`config.mk`:
```
export PLATFORM = ihp-sg13g2
export DESIGN_NAME = pll_drp_ctrl
export DESIGN_NICKNAME = d
export VERILOG_FILES = /design/src/rtl/pll_drp_pkg.sv /design/src/rtl/pll_drp_merge.sv /design/src/rtl/pll_drp_ctrl.sv
export SDC_FILE = /design/constraint.sdc
export NUM_CORES = 1
export LEC_CHECK = 0
export ABC_CLOCK_PERIOD_IN_PS = 1800
export BUFFER_PORTS_ARGS = -buffer_cell sg13g2_buf_2
export CAP_MARGIN = 5
export CORE_ASPECT_RATIO = 2
export CORE_MARGIN = 20
export CORE_UTILIZATION = 30
export CTS_CLUSTER_SIZE = 6
export DETAILED_ROUTE_END_ITERATION = 6
export GPL_TIMING_DRIVEN = 0
export SYNTH_ARGS = -nofsm -noshare
export SYNTH_HDL_FRONTEND = slang
export SYNTH_SLANG_ARGS = --single-unit
```
`constraint.sdc`:
```
create_clock -name DCLK -period 1.8 [get_ports DCLK]
set_clock_uncertainty 0.1 [all_clocks]
set_input_delay 0.18 -clock DCLK [delete_from_list [all_inputs] [get_ports DCLK]]
set_output_delay 0.18 -clock DCLK [all_outputs]
set_load 0.02 [all_outputs]
```
`src/rtl/pll_drp_pkg.sv`:
```
// pll_drp_pkg: shared types, DRP register map, field positions and helpers
// for the PLL divider reprogramming controller.
//   state_e      - controller FSM states
//   div_enc_t    - encoded divider fields {edge, nocount, high, low}
//   div_encode() - divide value -> encoded fields
//   drp_addr()   - (channel, register index) -> DRP address
//   is_legal()   - range check of a (channel, divide) request
package pll_drp_pkg;

    typedef enum logic [2:0] {
        ST_IDLE,
        ST_RD,
        ST_WAIT_RD,
        ST_WR,
        ST_WAIT_WR,
        ST_REL,
        ST_WAIT_LOCK
    } state_e;

    typedef struct packed {
        logic       edge_bit;
        logic       nocount;
        logic [5:0] high;
        logic [5:0] low;
    } div_enc_t;

    localparam logic [2:0] CHAN_CLKFBOUT = 3'd6;
    localparam logic [2:0] CHAN_DIVCLK   = 3'd7;

    localparam logic [6:0] DIV_MAX        = 7'd64;
    localparam logic [6:0] DIV_MAX_DIVCLK = 7'd56;

    // DRP register map
    localparam logic [6:0] ADDR_CLKOUT0_REG1  = 7'h08;
    localparam logic [6:0] ADDR_CLKOUT0_REG2  = 7'h09;
    localparam logic [6:0] ADDR_CLKOUT1_REG1  = 7'h0A;
    localparam logic [6:0] ADDR_CLKOUT1_REG2  = 7'h0B;
    localparam logic [6:0] ADDR_CLKOUT2_REG1  = 7'h0C;
    localparam logic [6:0] ADDR_CLKOUT2_REG2  = 7'h0D;
    localparam logic [6:0] ADDR_CLKOUT3_REG1  = 7'h0E;
    localparam logic [6:0] ADDR_CLKOUT3_REG2  = 7'h0F;
    localparam logic [6:0] ADDR_CLKOUT4_REG1  = 7'h10;
    localparam logic [6:0] ADDR_CLKOUT4_REG2  = 7'h11;
    localparam logic [6:0] ADDR_CLKOUT5_REG1  = 7'h06;
    localparam logic [6:0] ADDR_CLKOUT5_REG2  = 7'h07;
    localparam logic [6:0] ADDR_CLKFBOUT_REG1 = 7'h14;
    localparam logic [6:0] ADDR_CLKFBOUT_REG2 = 7'h15;
    localparam logic [6:0] ADDR_DIVCLK        = 7'h16;

    // Field bit positions
    localparam int FLD_W             = 6;
    localparam int REG1_HIGH_LSB     = 6;
    localparam int REG1_LOW_LSB      = 0;
    localparam int REG2_EDGE_BIT     = 7;
    localparam int REG2_NOCOUNT_BIT  = 6;
    localparam int DIVCLK_EDGE_BIT   = 13;
    localparam int DIVCLK_NOCOUNT_BIT = 12;

    // Low is computed modulo 64, so a field that would hold 64 becomes 0.
    function automatic div_enc_t div_encode(input logic [6:0] divide);
        div_enc_t enc;
        enc.high     = divide[6:1];
        enc.low      = divide[5:0] - divide[6:1];
        enc.edge_bit = divide[0];
        enc.nocount  = (divide == 7'd1);
        return enc;
    endfunction

    function automatic logic [6:0] drp_addr(input logic [2:0] chan, input logic reg_idx);
        logic [6:0] a1;
        logic [6:0] a2;
        case (chan)
            3'd0:    begin a1 = ADDR_CLKOUT0_REG1;  a2 = ADDR_CLKOUT0_REG2;  end
            3'd1:    begin a1 = ADDR_CLKOUT1_REG1;  a2 = ADDR_CLKOUT1_REG2;  end
            3'd2:    begin a1 = ADDR_CLKOUT2_REG1;  a2 = ADDR_CLKOUT2_REG2;  end
            3'd3:    begin a1 = ADDR_CLKOUT3_REG1;  a2 = ADDR_CLKOUT3_REG2;  end
            3'd4:    begin a1 = ADDR_CLKOUT4_REG1;  a2 = ADDR_CLKOUT4_REG2;  end
            3'd5:    begin a1 = ADDR_CLKOUT5_REG1;  a2 = ADDR_CLKOUT5_REG2;  end
            3'd6:    begin a1 = ADDR_CLKFBOUT_REG1; a2 = ADDR_CLKFBOUT_REG2; end
            default: begin a1 = ADDR_DIVCLK;        a2 = ADDR_DIVCLK;        end
        endcase
        return reg_idx ? a2 : a1;
    endfunction

    function automatic logic is_legal(input logic [2:0] chan, input logic [6:0] divide);
        logic [6:0] max_div;
        max_div = (chan == CHAN_DIVCLK) ? DIV_MAX_DIVCLK : DIV_MAX;
        return (divide != 7'd0) && (divide <= max_div);
    endfunction

endpackage

```
`src/rtl/pll_drp_merge.sv`:
```
// pll_drp_merge: combinational read-modify-write merge of the encoded
// divider fields into the word read back from the DRP.
//   chan_i    - target channel (7 = DIVCLK, single register)
//   reg_idx_i - 0 = first register (high/low), 1 = second (edge/nocount)
//   do_i      - word read from the DRP
//   enc_i     - encoded divider fields
//   di_o      - word to write back
module pll_drp_merge
    import pll_drp_pkg::*;
(
    input  logic [2:0]  chan_i,
    input  logic        reg_idx_i,
    input  logic [15:0] do_i,
    input  div_enc_t    enc_i,
    output logic [15:0] di_o
);

    // NOTE: di_o gets a full default first so no path through the
    // branches below can leave it unassigned and infer a latch.
    always_comb begin
        di_o = do_i;
        if (chan_i == CHAN_DIVCLK) begin
            di_o[DIVCLK_EDGE_BIT]              = enc_i.edge_bit;
            di_o[DIVCLK_NOCOUNT_BIT]           = enc_i.nocount;
            di_o[REG1_HIGH_LSB +: FLD_W]       = enc_i.high;
            di_o[REG1_LOW_LSB +: FLD_W]        = enc_i.low;
        end else if (!reg_idx_i) begin
            di_o[REG1_HIGH_LSB +: FLD_W]       = enc_i.high;
            di_o[REG1_LOW_LSB +: FLD_W]        = enc_i.low;
        end else begin
            di_o[REG2_EDGE_BIT]                = enc_i.edge_bit;
            di_o[REG2_NOCOUNT_BIT]             = enc_i.nocount;
        end
    end

endmodule

```
`src/rtl/pll_drp_ctrl.sv`:
```
// pll_drp_ctrl: DRP master that reprograms one PLL output divider.
// Holds the PLL in reset, read-modify-writes the divider register(s),
// releases reset and waits for LOCKED.
//   DCLK, RST        - clock, asynchronous active-high reset
//   SEN/SCHAN/SDIVIDE- request (sampled only when idle)
//   SRDY/SERR/BUSY   - completion pulse, error pulse, busy level
//   PLL_RST, LOCKED  - PLL reset output, PLL lock input
//   DADDR/DEN/DWE/DI/DO/DRDY - DRP master port
module pll_drp_ctrl
    import pll_drp_pkg::*;
#(
    parameter int unsigned DRDY_TIMEOUT = 16,
    parameter int unsigned LOCK_TIMEOUT = 4096
) (
    input  logic        DCLK,
    input  logic        RST,
    input  logic        SEN,
    input  logic [2:0]  SCHAN,
    input  logic [6:0]  SDIVIDE,
    output logic        SRDY,
    output logic        SERR,
    output logic        BUSY,
    output logic        PLL_RST,
    input  logic        LOCKED,
    output logic [6:0]  DADDR,
    output logic        DEN,
    output logic        DWE,
    output logic [15:0] DI,
    input  logic [15:0] DO,
    input  logic        DRDY
);

    localparam int unsigned CNT_W = $clog2(LOCK_TIMEOUT + 1);
    // Abort on the cycle whose increment would make the count reach the limit.
    localparam logic [CNT_W-1:0] DRDY_LAST = CNT_W'(DRDY_TIMEOUT - 1);
    localparam logic [CNT_W-1:0] LOCK_LAST = CNT_W'(LOCK_TIMEOUT - 1);

    state_e           state_q, state_d;
    logic [2:0]       chan_q, chan_d;
    logic [6:0]       div_q, div_d;
    logic             reg_idx_q, reg_idx_d;
    logic [CNT_W-1:0] cnt_q, cnt_d;
    logic             busy_q, busy_d;
    logic             pll_rst_q, pll_rst_d;
    logic             srdy_q, srdy_d;
    logic             serr_q, serr_d;
    logic             dwe_q, dwe_d;
    logic [6:0]       daddr_q, daddr_d;
    logic [15:0]      di_q, di_d;
    logic             abort;

    div_enc_t         enc;
    logic [15:0]      merged;

    assign enc = div_encode(div_q);

    pll_drp_merge u_merge (
        .chan_i    (chan_q),
        .reg_idx_i (reg_idx_q),
        .do_i      (DO),
        .enc_i     (enc),
        .di_o      (merged)
    );

    always_comb begin
        state_d   = state_q;
        chan_d    = chan_q;
        div_d     = div_q;
        reg_idx_d = reg_idx_q;
        cnt_d     = cnt_q;
        busy_d    = busy_q;
        pll_rst_d = pll_rst_q;
        srdy_d    = 1'b0;
        serr_d    = 1'b0;
        dwe_d     = dwe_q;
        daddr_d   = daddr_q;
        di_d      = di_q;
        abort     = 1'b0;

        case (state_q)
            ST_IDLE: begin
                if (SEN) begin
                    if (is_legal(SCHAN, SDIVIDE)) begin
                        chan_d    = SCHAN;
                        div_d     = SDIVIDE;
                        reg_idx_d = 1'b0;
                        daddr_d   = drp_addr(SCHAN, 1'b0);
                        dwe_d     = 1'b0;
                        busy_d    = 1'b1;
                        pll_rst_d = 1'b1;
                        state_d   = ST_RD;
                    end else begin
                        serr_d = 1'b1;
                    end
                end
            end
            ST_RD: begin
                cnt_d   = '0;
                state_d = ST_WAIT_RD;
            end
            ST_WAIT_RD: begin
                if (DRDY) begin
                    di_d    = merged;
                    dwe_d   = 1'b1;
                    state_d = ST_WR;
                end else if (cnt_q == DRDY_LAST) begin
                    abort = 1'b1;
                end else begin
                    cnt_d = cnt_q + CNT_W'(1);
                end
            end
            ST_WR: begin
                cnt_d   = '0;
                state_d = ST_WAIT_WR;
            end
            ST_WAIT_WR: begin
                if (DRDY) begin
                    if (chan_q != CHAN_DIVCLK && !reg_idx_q) begin
                        reg_idx_d = 1'b1;
                        daddr_d   = drp_addr(chan_q, 1'b1);
                        dwe_d     = 1'b0;
                        state_d   = ST_RD;
                    end else begin
                        state_d = ST_REL;
                    end
                end else if (cnt_q == DRDY_LAST) begin
                    abort = 1'b1;
                end else begin
                    cnt_d = cnt_q + CNT_W'(1);
                end
            end
            ST_REL: begin
                pll_rst_d = 1'b0;
                cnt_d     = '0;
                state_d   = ST_WAIT_LOCK;
            end
            ST_WAIT_LOCK: begin
                if (LOCKED) begin
                    srdy_d  = 1'b1;
                    busy_d  = 1'b0;
                    state_d = ST_IDLE;
                end else if (cnt_q == LOCK_LAST) begin
                    abort = 1'b1;
                end else begin
                    cnt_d = cnt_q + CNT_W'(1);
                end
            end
            default: state_d = ST_IDLE;
        endcase

        if (abort) begin
            serr_d    = 1'b1;
            pll_rst_d = 1'b0;
            busy_d    = 1'b0;
            state_d   = ST_IDLE;
        end
    end

    // NOTE: state registers use non-blocking assignments so every flop
    // samples the pre-edge values regardless of statement order.
    always_ff @(posedge DCLK or posedge RST) begin
        if (RST) begin
            state_q   <= ST_IDLE;
            chan_q    <= '0;
            div_q     <= '0;
            reg_idx_q <= 1'b0;
            cnt_q     <= '0;
            busy_q    <= 1'b0;
            pll_rst_q <= 1'b0;
            srdy_q    <= 1'b0;
            serr_q    <= 1'b0;
            dwe_q     <= 1'b0;
            daddr_q   <= '0;
            di_q      <= '0;
        end else begin
            state_q   <= state_d;
            chan_q    <= chan_d;
            div_q     <= div_d;
            reg_idx_q <= reg_idx_d;
            cnt_q     <= cnt_d;
            busy_q    <= busy_d;
            pll_rst_q <= pll_rst_d;
            srdy_q    <= srdy_d;
            serr_q    <= serr_d;
            dwe_q     <= dwe_d;
            daddr_q   <= daddr_d;
            di_q      <= di_d;
        end
    end

    // DEN is decoded from the one-cycle access states so it can never stretch.
    assign DEN     = (state_q == ST_RD) || (state_q == ST_WR);
    assign DWE     = dwe_q;
    assign DADDR   = daddr_q;
    assign DI      = di_q;
    assign SRDY    = srdy_q;
    assign SERR    = serr_q;
    assign BUSY    = busy_q;
    assign PLL_RST = pll_rst_q;

endmodule

```
`ihp-sg13g2_excerpts/config.mk`:
```
# From ihp-sg13g2/config.mk (excerpt)
# The design's config.mk overrides what is set with ?=.
export DONT_USE_CELLS += \
sg13g2_lgcp_1 \
sg13g2_sighold \
sg13g2_slgcp_1 \
sg13g2_dfrbp_2
export MIN_ROUTING_LAYER    ?= Metal2
export MAX_ROUTING_LAYER    ?= Metal5
```
`ihp-sg13g2_excerpts/tech.lef`:
```
# From ihp-sg13g2/lef/sg13g2_tech.lef (excerpt)
LAYER Metal2
  TYPE ROUTING ;
  DIRECTION VERTICAL ;
  PITCH 0.48 ;
  WIDTH 0.20 ;
END Metal2
LAYER Metal3
  TYPE ROUTING ;
  DIRECTION HORIZONTAL ;
  PITCH 0.42 ;
  WIDTH 0.20 ;
END Metal3
LAYER Metal4
  TYPE ROUTING ;
  DIRECTION VERTICAL ;
  PITCH 0.48 ;
  WIDTH 0.20 ;
END Metal4
LAYER Metal5
  TYPE ROUTING ;
  DIRECTION HORIZONTAL ;
  PITCH 0.42 ;
  WIDTH 0.20 ;
END Metal5
# From ihp-sg13g2/lef/sg13g2_stdcell.lef (excerpt)
SITE CoreSite
  CLASS CORE ;
  SIZE 0.48 BY 3.78 ;
END CoreSite
```
`ihp-sg13g2_excerpts/setRC.tcl`:
```
# From ihp-sg13g2/setRC.tcl (excerpt)
# kohm/um and pF/um, for estimates until the routed wires are extracted.
set_layer_rc -layer Metal2 -resistance 2.53519E-03 -capacitance 1.69121E-04
set_layer_rc -layer Metal3 -resistance 1.54329E-03 -capacitance 1.82832E-04
set_layer_rc -layer Metal4 -resistance 6.31424E-04 -capacitance 1.66454E-04
set_layer_rc -layer Metal5 -resistance 6.84051E-04 -capacitance 8.57431E-05
set_wire_rc -signal -resistance 2.07259E-03 -capacitance 1.73072E-04
set_wire_rc -clock -resistance 2.48603E-03 -capacitance 1.44812E-04
```
`ihp-sg13g2_excerpts/cells.lib`:
```
/* Parts of the Liberty data used for synthesis and timing (excerpt, values as in the source). It
   holds, for a selection of cell families, the type with the most instances after synthesis of run
   1. Some cells of the worst setup path after layout of run 1 are included. Some of that path's
   arcs have their delay table, with only the index points near the path's slews and loads. Of an
   arc's conditions, only those that set its delay on the path are kept. Everything else is left
   out. */
/* ihp-sg13g2/lib/sg13g2_stdcell_typ_1p20V_25C.lib */
library (sg13g2_stdcell_typ_1p20V_25C) {
  delay_model : table_lookup;
  capacitive_load_unit (1,pf);
  leakage_power_unit : "1pW";
  time_unit : "1ns";
  voltage_unit : "1V";
  nom_temperature : 25;
  nom_voltage : 1.2;
  operating_conditions (sg13g2_stdcell_typ_1p20V_25C) {
    process : 1;
    temperature : 25;
    voltage : 1.2;
  }
  lu_table_template (TIMING_DELAY_7x7ds1) {
    variable_1 : input_net_transition;
    variable_2 : total_output_net_capacitance;
  }
  cell (sg13g2_and3_1) {
    area : 12.7008;
    pin (X) {
      direction : "output";
      function : "(A*B*C)";
      max_capacitance : 0.3;
      timing () {
        related_pin : "C";
        timing_sense : positive_unate;
        timing_type : combinational;
        cell_rise (TIMING_DELAY_7x7ds1) {
          index_1 ("0.0186, 0.0966, 0.174");
          index_2 ("0.001, 0.0234, 0.039");
          values ( \
            "0.102966, 0.178324, 0.22243", \
            "0.132, 0.208011, 0.252019", \
            "0.152779, 0.230248, 0.274508" \
          );
        }
      }
    }
    pin (A) {
      direction : "input";
      capacitance : 0.00253572;
    }
    pin (B) {
      direction : "input";
      capacitance : 0.00251441;
    }
    pin (C) {
      direction : "input";
      capacitance : 0.00252248;
    }
  }
  cell (sg13g2_buf_1) {
    area : 7.2576;
    pin (X) {
      direction : "output";
      function : "A";
      max_capacitance : 0.3;
      timing () {
        related_pin : "A";
        timing_sense : positive_unate;
        timing_type : combinational;
        cell_fall (TIMING_DELAY_7x7ds1) {
          index_1 ("0.0186, 0.0966");
          index_2 ("0.0234, 0.039");
          values ( \
            "0.107891, 0.142774", \
            "0.142136, 0.177085" \
          );
        }
      }
    }
    pin (A) {
      direction : "input";
      capacitance : 0.00226339;
    }
  }
  cell (sg13g2_buf_2) {
    area : 9.072;
    pin (X) {
      direction : "output";
      function : "A";
      max_capacitance : 0.6;
      timing () {
        related_pin : "A";
        timing_sense : positive_unate;
        timing_type : combinational;
        cell_rise (TIMING_DELAY_7x7ds1) {
          index_1 ("0.0186, 0.0966, 0.174");
          index_2 ("0.0468, 0.078");
          values ( \
            "0.126202, 0.169967", \
            "0.164723, 0.20844", \
            "0.190429, 0.234213" \
          );
        }
      }
    }
    pin (A) {
      direction : "input";
      capacitance : 0.00261926;
    }
  }
  cell (sg13g2_dfrbpq_1) {
    area : 48.9888;
    cell_leakage_power : 510.516;
    pin (Q) {
      direction : "output";
      function : "IQ";
      max_capacitance : 0.3;
      timing () {
        related_pin : "CLK";
        timing_sense : non_unate;
        timing_type : rising_edge;
        cell_fall (TIMING_DELAY_7x7ds1) {
          index_1 ("0.0186, 0.0966");
          index_2 ("0.001, 0.0234");
          values ( \
            "0.154285, 0.209118", \
            "0.191894, 0.246853" \
          );
        }
      }
    }
    pin (CLK) {
      direction : "input";
      capacitance : 0.00276968;
    }
    pin (D) {
      direction : "input";
      capacitance : 0.00141962;
    }
    pin (RESET_B) {
      direction : "input";
      capacitance : 0.00508666;
    }
    ff (IQ,IQN) {
      clear : "RESET_B'";
      clocked_on : "CLK";
      next_state : "D";
    }
  }
  cell (sg13g2_mux2_1) {
    area : 18.144;
    pin (X) {
      direction : "output";
      function : "(!S*A0)+(S*A1)";
      max_capacitance : 0.3;
      timing () {
        related_pin : "S";
        timing_sense : negative_unate;
        timing_type : combinational;
        when : "(A0 * !A1)";
        cell_fall (TIMING_DELAY_7x7ds1) {
          index_1 ("0.0966, 0.174");
          index_2 ("0.001, 0.0234");
          values ( \
            "0.171992, 0.237997", \
            "0.193266, 0.259153" \
          );
        }
      }
    }
    pin (A0) {
      direction : "input";
      capacitance : 0.00278055;
    }
    pin (A1) {
      direction : "input";
      capacitance : 0.00288461;
    }
    pin (S) {
      direction : "input";
      capacitance : 0.00505031;
    }
  }
  cell (sg13g2_nand2_1) {
    area : 7.2576;
    cell_leakage_power : 81.2456;
    pin (Y) {
      direction : "output";
      function : "!(A*B)";
      max_capacitance : 0.3;
    }
    pin (A) {
      direction : "input";
      capacitance : 0.00288593;
    }
    pin (B) {
      direction : "input";
      capacitance : 0.00297812;
    }
  }
  cell (sg13g2_nor2_1) {
    area : 7.2576;
    cell_leakage_power : 82.9235;
    pin (Y) {
      direction : "output";
      function : "!(A+B)";
      max_capacitance : 0.3;
      timing () {
        related_pin : "B";
        timing_sense : negative_unate;
        timing_type : combinational;
        cell_rise (TIMING_DELAY_7x7ds1) {
          index_1 ("0.0966, 0.174");
          index_2 ("0.001, 0.0234");
          values ( \
            "0.0583183, 0.203188", \
            "0.0706742, 0.236449" \
          );
        }
      }
    }
    pin (A) {
      direction : "input";
      capacitance : 0.00304068;
    }
    pin (B) {
      direction : "input";
      capacitance : 0.00291906;
    }
  }
  cell (sg13g2_o21ai_1) {
    area : 9.072;
    cell_leakage_power : 126.64;
    pin (Y) {
      direction : "output";
      function : "!((A1+A2)*B1)";
      max_capacitance : 0.3;
    }
    pin (A1) {
      direction : "input";
      capacitance : 0.00337155;
    }
    pin (A2) {
      direction : "input";
      capacitance : 0.0033406;
    }
    pin (B1) {
      direction : "input";
      capacitance : 0.00320963;
    }
  }
}
```
* Use of the excerpt's cells after synthesis of run 1 *
cells by type
  cell type                      count  total area (sq um)
  dfrbpq_1                       53     2596.4
  nand2_1                        35     254.0
  o21ai_1                        26     235.9
  nor2_1                         23     166.9
  mux2_1                         22     399.2
  buf_1                          19     137.9
  and3_1                         6      76.2
  buf_2                          3      27.2
  types not in the excerpt (25)  149    1591.1
  all cells                      336    5484.8

* Worst setup path after layout of run 1, arc by arc *
Loads are pin plus wire capacitance. Wire resistance can move a delay away from a plain table lookup.

start of the path
  path kind = reg2reg
  launch clock arrival = 0.1760 ns

arc by arc
  cell type  arc       edges         wire delay to the input (ns)  slew at the input (ns)  load (pF)  arc delay (ns)  output arrival (ns)
  dfrbpq_1   CLK to Q  rise to fall  0.0000                        0.0308                  0.0070     0.1750          0.3510
  buf_2      A to X    fall to fall  0.0001                        0.0308                  0.0104     0.0794          0.4304
  buf_1      A to X    fall to fall  0.0000                        0.0287                  0.0377     0.1440          0.5745
  nor2_1     B to Y    fall to rise  0.0002                        0.1216                  0.0125     0.1401          0.7148
  and3_1     C to X    rise to rise  0.0002                        0.1303                  0.0078     0.1644          0.8794
  buf_1      A to X    rise to rise  0.0001                        0.0498                  0.0332     0.1557          1.0352
  nor2b_2    B_N to Y  rise to rise  0.0006                        0.1407                  0.0161     0.1757          1.2114
  buf_8      A to X    rise to rise  0.0002                        0.1110                  0.0176     0.1048          1.3165
  buf_2      A to X    rise to rise  0.0001                        0.0264                  0.0550     0.1409          1.4574
  mux2_1     S to X    rise to fall  0.0007                        0.1184                  0.0036     0.1858          1.6439

at the end point
  arrival time = 1.6439 ns
  required time = 1.7600 ns
  setup slack = 0.1161 ns

==> results.tsv, run 1 <==
stage	metric	value	unit
floorplanning	die span in y	231.2	um
power_and_ir_drop	Pwr Density	758.1	mW/mm2
synth	post-synthesis simple-gate area fraction	0.2650	
timing	crit share post-route	0.9355	
clock_network	CTS Hold Buffers Added	0	
clock_network	H-tree depth	3	
critical_path	Worst setup EP type	flop	
power_and_ir_drop	Int Pwr	3.430	mW
floorplanning	row cnt	49	
global_route	initial antenna violation count	0	
worst_hold_path	Min-Delay Endpoint	BUSY	
routing	wire length per cell	28.14	um
placed_design	IO buf count	55	
power_and_ir_drop	VDD IR-drop max	4801	uV
worst_hold_path	Hold Startpoint	LOCKED	
timing	hold slack	0.09414	ns
outcome	status	finished clean	
routing	1st-iter DRT viols	175	
synth	Post-Syn Area per Cell	16.32	um2
routing	Metal4 WL post-DR	343	um
synth	post-synthesis xor/xnor area fraction	0.01853	
clock_network	clock buffer depth	2	
synth	fraction of the yosys area taken by sequential cells	0.4734	
timing	Hold Violations, Final	0	
synth	post-synthesis register bit count	53	
worst_hold_path	hold crit path type	in -> reg	
synth	post-synthesis mux area share	0.08733	
timing	Setup-failing EPs final	0	
cells_and_area	Final nets	464	
timing	Worst Max-Slew Pin Slew	0.4883	ns
floorplanning	die area	0.03136	mm2
routing	Vias per Instance	6.454	
critical_path	critical path required time	1.76	ns
cells_and_area	Layout area overhead	17.76	%
timing	max-fanout violation count	0	
critical_path	RR Endpoint	chan_q[1]	
power_and_ir_drop	Power Total	4.897	mW
critical_path	r2r setup slk	0.12	ns
flow_run	max-capacitance violation count	0	
floorplanning	Die Width	135.6	um
global_route	first-pass GRT wire length	19.04	mm
placed_design	DP Wirelength	9.769	mm
worst_hold_path	hold path cells	2	
clock_network	Clock Sinks	53	
synth	largest family of logic cells by synthesized area	simple AND/OR/NAND/NOR gates	
power_and_ir_drop	Seq pwr share	0.512	
clock_network	CTS tree	done	
timing	f_max	593.8	MHz
clock_network	root buffer cell	buf_8	
timing	Period minus WS final	1.684	ns
clock_network	Clock transition at path regs	0.03	ns
cells_and_area	Design Area, Final	0.006459	mm2
global_route	vias in the first global route	2771	
critical_path	Startpoint Class	flop	
routing	Metal3 WL	5.328	mm
placed_design	routability cong.	0.5005	
cells_and_area	Layout fillers	1162	
critical_path	slowest stage delay, CP	0.19	ns
critical_path	CP cell instances	buf_2, buf_1, nor2_1, and3_1, buf_1, nor2b_2, buf_8, buf_2, mux2_1	
power_and_ir_drop	leakage	719.6	nW
power_and_ir_drop	combinational share of power	0.352	
synth	Syn Inst Count	336	
routing	antenna-violating nets left	0	
critical_path	FF-to-FF path depth	9	
floorplanning	tap cells	0	
critical_path	kind of critical path	reg -> reg	
timing	Slew Viols, Final	0	
routing	final WL	12.21	mm
global_route	gr ovfl total	0	
cells_and_area	share of cells above drive strength 1	0.1889	
routing	Metal2 wire length	6.539	mm
critical_path	worst reg2reg startpoint	state_q[2]	
floorplanning	I/O pin count	60	
clock_network	clock buffer count from CTS	9	
cells_and_area	Finished Core Util	0.3669	
routing	vias post-DR	2801	
global_route	largest net degree at the start of global routing	9	
placed_design	placed inst area	0.006180	mm2
cells_and_area	# diodes	0	
floorplanning	Starting Density	0.3116	
power_and_ir_drop	clock power share	0.136	
clock_network	Worst-Skew Late Latency	0.18	ns
synth	Yosys warning count	1	
synth	Distinct cells, synth	33	
synth	mapped cell area	0.005485	mm2
timing	Setup TNS	0	ns
floorplanning	Core ar.	0.01760	mm2
critical_path	critical-path maximum fanout	8	
timing	max_slew headroom	0.8053	
critical_path	critical path's slowest cell	mux2_1	
power_and_ir_drop	sw frac	0.2994	
global_route	total track usage	0.05475	
routing	DRC viols	0	
synth	Compound-Gate Fraction of Synth Area	0.1081	
power_and_ir_drop	Sw Pwr	1.466	mW
routing	drt pass-1 iters	4	
critical_path	Critical Path AT	1.64	ns
## placed cells by master (no fill, tap or decap), drive strengths merged, types with 4 or more instances in the layout
cell and n:
nor3 11, a22oi 4, and3 6, o21ai 26, buf 117, nor4 5, nor2 23, a21oi 13
mux2 26, nand4 9, nor2b 13, xor2 4, nand3 19, inv 15, nand2 35, and4 11
a21o 12, nand2b 12, dfrbpq 53
## kinds of logic after synthesis
logic type | Yosys count
AOI/OAI and AO/OA | 58
and+or+nand+nor | 156
muxes | 26
xor gates and xnor gates | 7
other | 1
buffers and inverters | 35
DFF | 53
## cells in the mapped netlist
cell type  number  area (um2)
a21o_1         12       152.4
a21oi_1        13       117.9
a221oi_1        3       43.55
a22oi_1         4       43.39
and2_1          3       27.22
and3_1          6       76.20
and4_1         11       159.7
buf_1          19       137.9
buf_2           3       27.22
buf_8           1       23.59
dfrbpq_1       53        2596
inv_1          12       65.32
mux2_1         22       399.2
mux2_2          4       79.83
nand2_1        35       254.0
nand2b_1       11       99.79
nand2b_2        1       14.52
nand3_1        19       172.4
nand3b_1        2       25.40
nand4_1         9       97.98
nor2_1         23       166.9
nor2b_1        12       108.9
nor2b_2         1       12.70
nor3_1         11       99.79
nor4_1          5       54.43
o21ai_1        26       235.9
or2_1           2       18.14
or2_2           1       10.89
or3_1           2       25.40
or4_1           2       29.03
tielo           1       7.258
xnor2_1         3       43.55
xor2_1          4       58.06
## per-stage QoR
stage | cells | setup slack [ns]
global placement | 392 | -0.1061
global route | 434 | -0.01222
CTS | 430 | 0.005914
floorplan | 337 | 0.3842
detailed placement | 418 | -0.1170
finish | 434 | 0.1161
## flip-flops by register name, summed over array words and instances, names as in the netlist
signal / flops
BUSY: 1
DADDR: 5
DI: 16
DWE: 1
PLL_RST: 1
SERR: 1
SRDY: 1
chan_q: 3
cnt_q: 13
div_q: 7
reg_idx_q: 1
state_q: 3
## power by group through the flow
stage                     sequential (mW)  clock [mW]  combinational (mW)
after floorplan                      2.60           0                1.01
after global placement               2.52           0                1.60
after detailed placement             2.52           0                1.69
after CTS                            2.51       0.679                1.71
after global routing                 2.56       0.721                1.90
final                                2.51       0.665                1.72
## how the worst max path moves through the flow
stage | start | to | slack, ns | depth (start not counted)
after floorplan | RST | BUSY | 0.38 | 1
after global placement | RST | DI[0] | -0.11 | 2
after detailed placement | state_q[1] | div_q[1] | -0.12 | 9
after CTS | state_q[1] | cnt_q[4] | 0.006 | 10
after global routing | cnt_q[2] | cnt_q[9] | -0.01 | 8
final | state_q[2] | chan_q[1] | 0.12 | 9
## area by class of cell
type / count / area [um2] / area share
tie cells: 2 / 14.52 / 0.002247
inverters: 12 / 67.13 / 0.01039
clock inverters: 3 / 16.33 / 0.002528
repair buffers: 85 / 729.4 / 0.1129
clock buffers: 9 / 212.3 / 0.03287
plain buffers: 23 / 190.5 / 0.02949
multi-input cells: 247 / 2633 / 0.4076
flip-flops and latches: 53 / 2596 / 0.4020
## metal layers
metal,global-route usage,vias up,share of wire
Metal1,-,1420,-
Metal2,0.1446,1316,0.54
Metal3,0.08010,65,0.44
Metal4,0.0005795,0,0.028
Metal5,0,-,0
## worst max-delay path: cells and delay by family (launching register included)
family	cells	cell delay, ns
buffers and inverters	5	0.62
DFF	1	0.17
muxes	1	0.19
and+or+nand+nor	3	0.48
## what timing repair did
action / CTS / global route
gates resized for setup: 3 / 5
setup buffers: 0 / 4
pin swaps: 0 / 1
endpoints found under the setup margin: 11 / 18
No activity file was read; power rests on OpenSTA's default activity.
==> run 2, diff against run 1 <==
RECOVER_POWER = 25   (was unset)
==> run 2 against run 1 <==
Against the previous run:
- worst setup slack worse by 0.0025 ns
- maximum frequency fell by 0.15%
- via count shrank 0.14%
==> results.tsv, run 2 (synthesized netlist as in run 1, its figures left out) <==
stage	metric	value	unit
outcome	status	finished clean	
floorplanning	die area	0.03136	mm2
clock_network	Clock Sinks	53	
global_route	total track usage	0.05475	
placed_design	placed inst area	0.006180	mm2
routing	Metal2 wire length	6.547	mm
clock_network	H-tree depth	3	
power_and_ir_drop	Pwr Density	754.9	mW/mm2
critical_path	critical-path maximum fanout	8	
cells_and_area	share of cells above drive strength 1	0.1382	
global_route	vias in the first global route	2771	
timing	Setup-failing EPs final	0	
timing	max_slew headroom	0.8039	
placed_design	routability cong.	0.5005	
clock_network	root buffer cell	buf_8	
cells_and_area	Finished Core Util	0.3647	
global_route	largest net degree at the start of global routing	9	
clock_network	CTS tree	done	
worst_hold_path	hold path cells	2	
floorplanning	tap cells	0	
floorplanning	die span in y	231.2	um
routing	Vias per Instance	6.445	
routing	antenna-violating nets left	0	
routing	wire length per cell	28.16	um
floorplanning	Die Width	135.6	um
clock_network	Clock transition at path regs	0.03	ns
routing	DRC viols	0	
cells_and_area	commonest non-fill, non-tap cell in the layout	buf_1	
timing	f_max	593.0	MHz
power_and_ir_drop	leakage	719.5	nW
critical_path	Worst setup EP type	flop	
timing	crit share post-route	0.9369	
cells_and_area	Layout fillers	1169	
global_route	first-pass GRT wire length	19.04	mm
floorplanning	row cnt	49	
cells_and_area	Final nets	464	
cells_and_area	Design Area, Final	0.006419	mm2
power_and_ir_drop	VDD IR-drop max	7038	uV
timing	PnR worst setup slack	0.1136	ns
critical_path	Startpoint Class	flop	
cells_and_area	Layout Cells excl Fill	434	
global_route	initial antenna violation count	0	
critical_path	critical path required time	1.76	ns
floorplanning	I/O pin count	60	
placed_design	Place WS	-0.1170	ns
routing	Metal3 WL	5.288	mm
timing	max-fanout violation count	0	
cells_and_area	most frequent cells in the layout	buf_1, dfrbpq_1, buf_2	
cells_and_area	Layout area overhead	17.04	%
placed_design	dpl cells	418	
placed_design	DP Wirelength	9.769	mm
timing	Hold Violations, Final	0	
routing	Metal4 WL post-DR	383	um
cells_and_area	# diodes	0	
worst_hold_path	hold crit path type	in -> reg	
timing	Slew Viols, Final	0	
timing	Worst Max-Slew Pin Slew	0.4918	ns
routing	1st-iter DRT viols	160	
placed_design	IO buf count	55	
floorplanning	Core ar.	0.01760	mm2
timing	hold slack	0.09444	ns
routing	final WL	12.22	mm
routing	vias post-DR	2797	
timing	Setup TNS	0	ns
flow_run	max-capacitance violation count	0	
routing	drt pass-1 iters	4	
clock_network	clock buffer count from CTS	9	
routing	DR top layer	Metal4	
clock_network	clock buffer depth	2	
timing	Period minus WS final	1.686	ns
cells_and_area	max reg flops	16	
power_and_ir_drop	Power Total	4.846	mW
floorplanning	Starting Density	0.3116	
critical_path	Critical Path AT	1.64	ns
clock_network	Worst-Skew Late Latency	0.18	ns
critical_path	FF-to-FF path depth	9	
global_route	gr ovfl total	0	
critical_path	kind of critical path	reg -> reg	
==> run 2: worst paths after layout <==
check | from | end | slack [ns]
worst max-delay path | state_q[2] | chan_q[1] | 0.11
worst min-delay path | LOCKED | BUSY | 0.09
worst max register to register | state_q[2] | chan_q[1] | 0.11
worst min register to register | DI[1] | DI[1] | 0.18
max in group asynchronous | RST | DI[13] | 0.59
min in group asynchronous | RST | SERR | 0.29
==> run 2: final cells by class <==
class | count | area [um2] | area share
Multi-Input combinational cell | 247 | 2633 | 0.4101
Buffer | 23 | 190.5 | 0.02968
Clock inverter | 3 | 16.33 | 0.002544
Tie cell | 2 | 14.52 | 0.002261
Inverter | 12 | 67.13 | 0.01046
Timing Repair Buffer | 85 | 689.5 | 0.1074
Clock buffer | 9 | 212.3 | 0.03307
Sequential cell | 53 | 2596 | 0.4045
==> run 2: per-layer routing <==
layer	vias up	global-route usage
Metal1	1415	-
Metal5	-	0
Metal2	1311	0.1446
Metal4	0	0.0005795
Metal3	71	0.08010
==> run 2: worst max-delay path, cell delays in order, from the launching register on <==
cell      delay [ns]
dfrbpq_1        0.17
buf_2           0.08
buf_1           0.14
nor2_1          0.14
and3_1          0.17
buf_1           0.16
nor2b_2         0.18
buf_8           0.10
buf_2           0.14
mux2_1          0.19
==> run 2: timing repair <==
item	in CTS	in global routing
cloned	0	0
hold buffers	0	0
setup buffers	0	4
endpoints found under the hold margin	0	0
pin swaps	0	1
gates resized for setup	3	5
endpoints found under the setup margin	11	18
==> run 2: power breakdown <==
| part | internal (mW) | switching, mW | total, mW |
|---|---|---|---|
| Combinational | 0.756 | 0.922 | 1.68 |
| Clock | 0.373 | 0.289 | 0.663 |
| Sequential | 2.26 | 0.248 | 2.51 |
| Total | 3.39 | 1.46 | 4.85 |
==> run 3, diff against run 2 <==
--- a/config.mk
+++ b/config.mk
@@ -9,4 +9,6 @@
 export BUFFER_PORTS_ARGS = -buffer_cell sg13g2_buf_2
 export CAP_MARGIN = 5
+export CELL_PAD_IN_SITES_DETAIL_PLACEMENT = 1
+export CELL_PAD_IN_SITES_GLOBAL_PLACEMENT = 1
 export CORE_ASPECT_RATIO = 2
 export CORE_MARGIN = 20
@@ -15,4 +17,5 @@
 export DETAILED_ROUTE_END_ITERATION = 6
 export GPL_TIMING_DRIVEN = 0
+export PLACE_DENSITY_LB_ADDON = 0.1
 export RECOVER_POWER = 25
 export SYNTH_ARGS = -nofsm -noshare
==> constraint.sdc (replaced) <==
create_clock -name DCLK -period 1.8 [get_ports DCLK]
set_clock_uncertainty 0.1 [all_clocks]
set_input_delay 0.54 -clock DCLK [delete_from_list [all_inputs] [get_ports DCLK]]
set_output_delay 0.54 -clock DCLK [all_outputs]
set_load 0.02 [all_outputs]
==> run 3 against run 2 <==
Against the previous run:
- total power increased by 1.0%
- critical path depth increased by 1
- wire length up 15%
==> results.tsv, run 3 (synthesized netlist as in run 1, its figures left out) <==
stage	metric	value	unit
global_route	largest net degree at the start of global routing	9	
flow_run	max-capacitance violation count	0	
global_route	initial antenna violation count	0	
worst_hold_path	hold crit path type	reg -> reg	
clock_network	CTS tree	done	
routing	antenna-violating nets left	0	
cells_and_area	Final nets	465	
clock_network	Clock transition at path regs	0.03	ns
critical_path	Startpoint Class	flop	
clock_network	Worst-Skew Late Latency	0.18	ns
global_route	gr ovfl total	0	
power_and_ir_drop	Pwr Density	759.7	mW/mm2
floorplanning	Die Width	135.6	um
timing	crit share post-route	0.9477	
clock_network	CTS Hold Buffers Added	0	
timing	Worst Max-Slew Pin Slew	0.4153	ns
floorplanning	row cnt	49	
placed_design	routability cong.	0.4697	
critical_path	CP cell instances	buf_2, buf_2, nor2b_1, a22oi_1, a22oi_1, buf_2, buf_1, buf_2, nand3_1, a21o_1	
critical_path	slowest stage delay, CP	0.22	ns
clock_network	H-tree depth	3	
power_and_ir_drop	leakage	687.8	nW
power_and_ir_drop	Int Pwr	3.384	mW
placed_design	DP Wirelength	11.40	mm
floorplanning	I/O pin count	60	
floorplanning	Starting Density	0.3116	
clock_network	Clock Sinks	53	
critical_path	Worst setup EP type	flop	
clock_network	clock buffer count from CTS	9	
floorplanning	Core ar.	0.01760	mm2
critical_path	cell mode on critical path	buf_2	
outcome	status	finished clean	
floorplanning	die area	0.03136	mm2
routing	1st-iter DRT viols	140	
placed_design	IO buf count	55	
timing	f_max	586.2	MHz
floorplanning	die span in y	231.2	um
routing	Metal4 WL post-DR	159	um
cells_and_area	share of cells above drive strength 1	0.1517	
cells_and_area	Layout area overhead	17.47	%
critical_path	kind of critical path	reg -> reg	
power_and_ir_drop	sw frac	0.3086	
critical_path	Critical Path AT	1.67	ns
cells_and_area	commonest non-fill, non-tap cell in the layout	buf_1	
timing	hold slack	0.1808	ns
timing	max_slew headroom	0.8344	
routing	drt pass-1 iters	4	
routing	DRC viols	0	
power_and_ir_drop	clock power share	0.139	
timing	PnR worst setup slack	0.09412	ns
global_route	first-pass GRT wire length	20.88	mm
power_and_ir_drop	Seq pwr share	0.511	
placed_design	placed inst area	0.006173	mm2
global_route	total track usage	0.06244	
cells_and_area	# diodes	0	
routing	final WL	14.06	mm
clock_network	clock buffer depth	2	
critical_path	critical path's slowest cell	dfrbpq_1	
clock_network	root buffer cell	buf_8	
cells_and_area	Design Area, Final	0.006443	mm2
critical_path	critical path required time	1.77	ns
timing	Slew Viols, Final	0	
power_and_ir_drop	VDD IR-drop max	4823	uV
routing	wire length per cell	32.32	um
global_route	vias in the first global route	2790	
timing	Period minus WS final	1.706	ns
routing	Metal2 wire length	8.838	mm
floorplanning	tap cells	0	
cells_and_area	most frequent cells in the layout	buf_1, dfrbpq_1, buf_2	
placed_design	Place WS	-0.5859	ns
routing	Metal3 WL	5.060	mm
power_and_ir_drop	Power Total	4.895	mW
power_and_ir_drop	combinational share of power	0.350	
power_and_ir_drop	Sw Pwr	1.510	mW
routing	Vias per Instance	6.336	
routing	vias post-DR	2756	
timing	Hold Violations, Final	0	
timing	max-fanout violation count	0	
timing	Setup-failing EPs final	0	
critical_path	critical-path maximum fanout	8	
cells_and_area	max reg flops	16	
[run 3: timing repair]
| item | CTS | global route |
|---|---|---|
| resized for setup | 5 | 8 |
| setup buffers | 3 | 3 |
| pin swaps | 2 | 2 |
| endpoints found under the setup margin | 29 | 21 |
| cloned | 0 | 0 |
[run 3: cell type report]
class	count	area, um2
flip-flops and latches	53	2596
fillers	1278	11160
clock buffers	9	212.3
repair buffers	86	698.5
tie cells	2	14.52
inverters	12	67.13
multi-input cells	247	2647
plain buffers	23	190.5
clock inverters	3	16.33
[run 3: path summary, 6_finish.rpt]
| path | start | endpoint | slack (ns) | cells past startpoint |
|---|---|---|---|---|
| setup reg to reg | state_q[1] | cnt_q[10] | 0.09 | 10 |
| setup / recovery | state_q[1] | cnt_q[10] | 0.09 | 10 |
| hold / removal | DI[2] | DI[2] | 0.18 | 2 |
| hold reg to reg | DI[2] | DI[2] | 0.18 | 2 |
| min in group asynchronous | RST | reg_idx_q | 0.73 | 3 |
| max in group asynchronous | RST | DI[0] | 0.33 | 5 |
[run 3: power by group through the flow]
stage,clock [mW],combinational (mW),sequential [mW]
2_1_floorplan,0,1.01,2.60
3_3_place_gp,0,1.65,2.53
3_5_place_dp,0,1.74,2.53
4_1_cts,0.706,1.76,2.52
5_1_grt,0.753,1.90,2.55
6_report,0.680,1.71,2.50
[run 3: routing by layer]
layer,vias to the layer above,track usage,share of wire
Metal1,1427,-,-
Metal5,-,0,0
Metal3,30,0.07802,0.36
Metal2,1299,0.1823,0.63
Metal4,0,0,0.011
[run 3: metrics by stage]
step                        util  setup TNS (ns)  instances
after floorplan                -               0        337
after global placement    0.3403          -33.58        392
after detailed placement  0.3506          -8.505        417
after CTS                 0.3654               0        432
after global routing      0.3660        -0.09346        435
final                     0.3660               0        435
[run 3: critical path, delay by kind of cell, from the launching register on]
kind	cells	cell delay [ns]
and+or+nand+nor	2	0.25
buffers and inverters	5	0.67
DFF	1	0.22
AOI/OAI and AO/OA	3	0.36
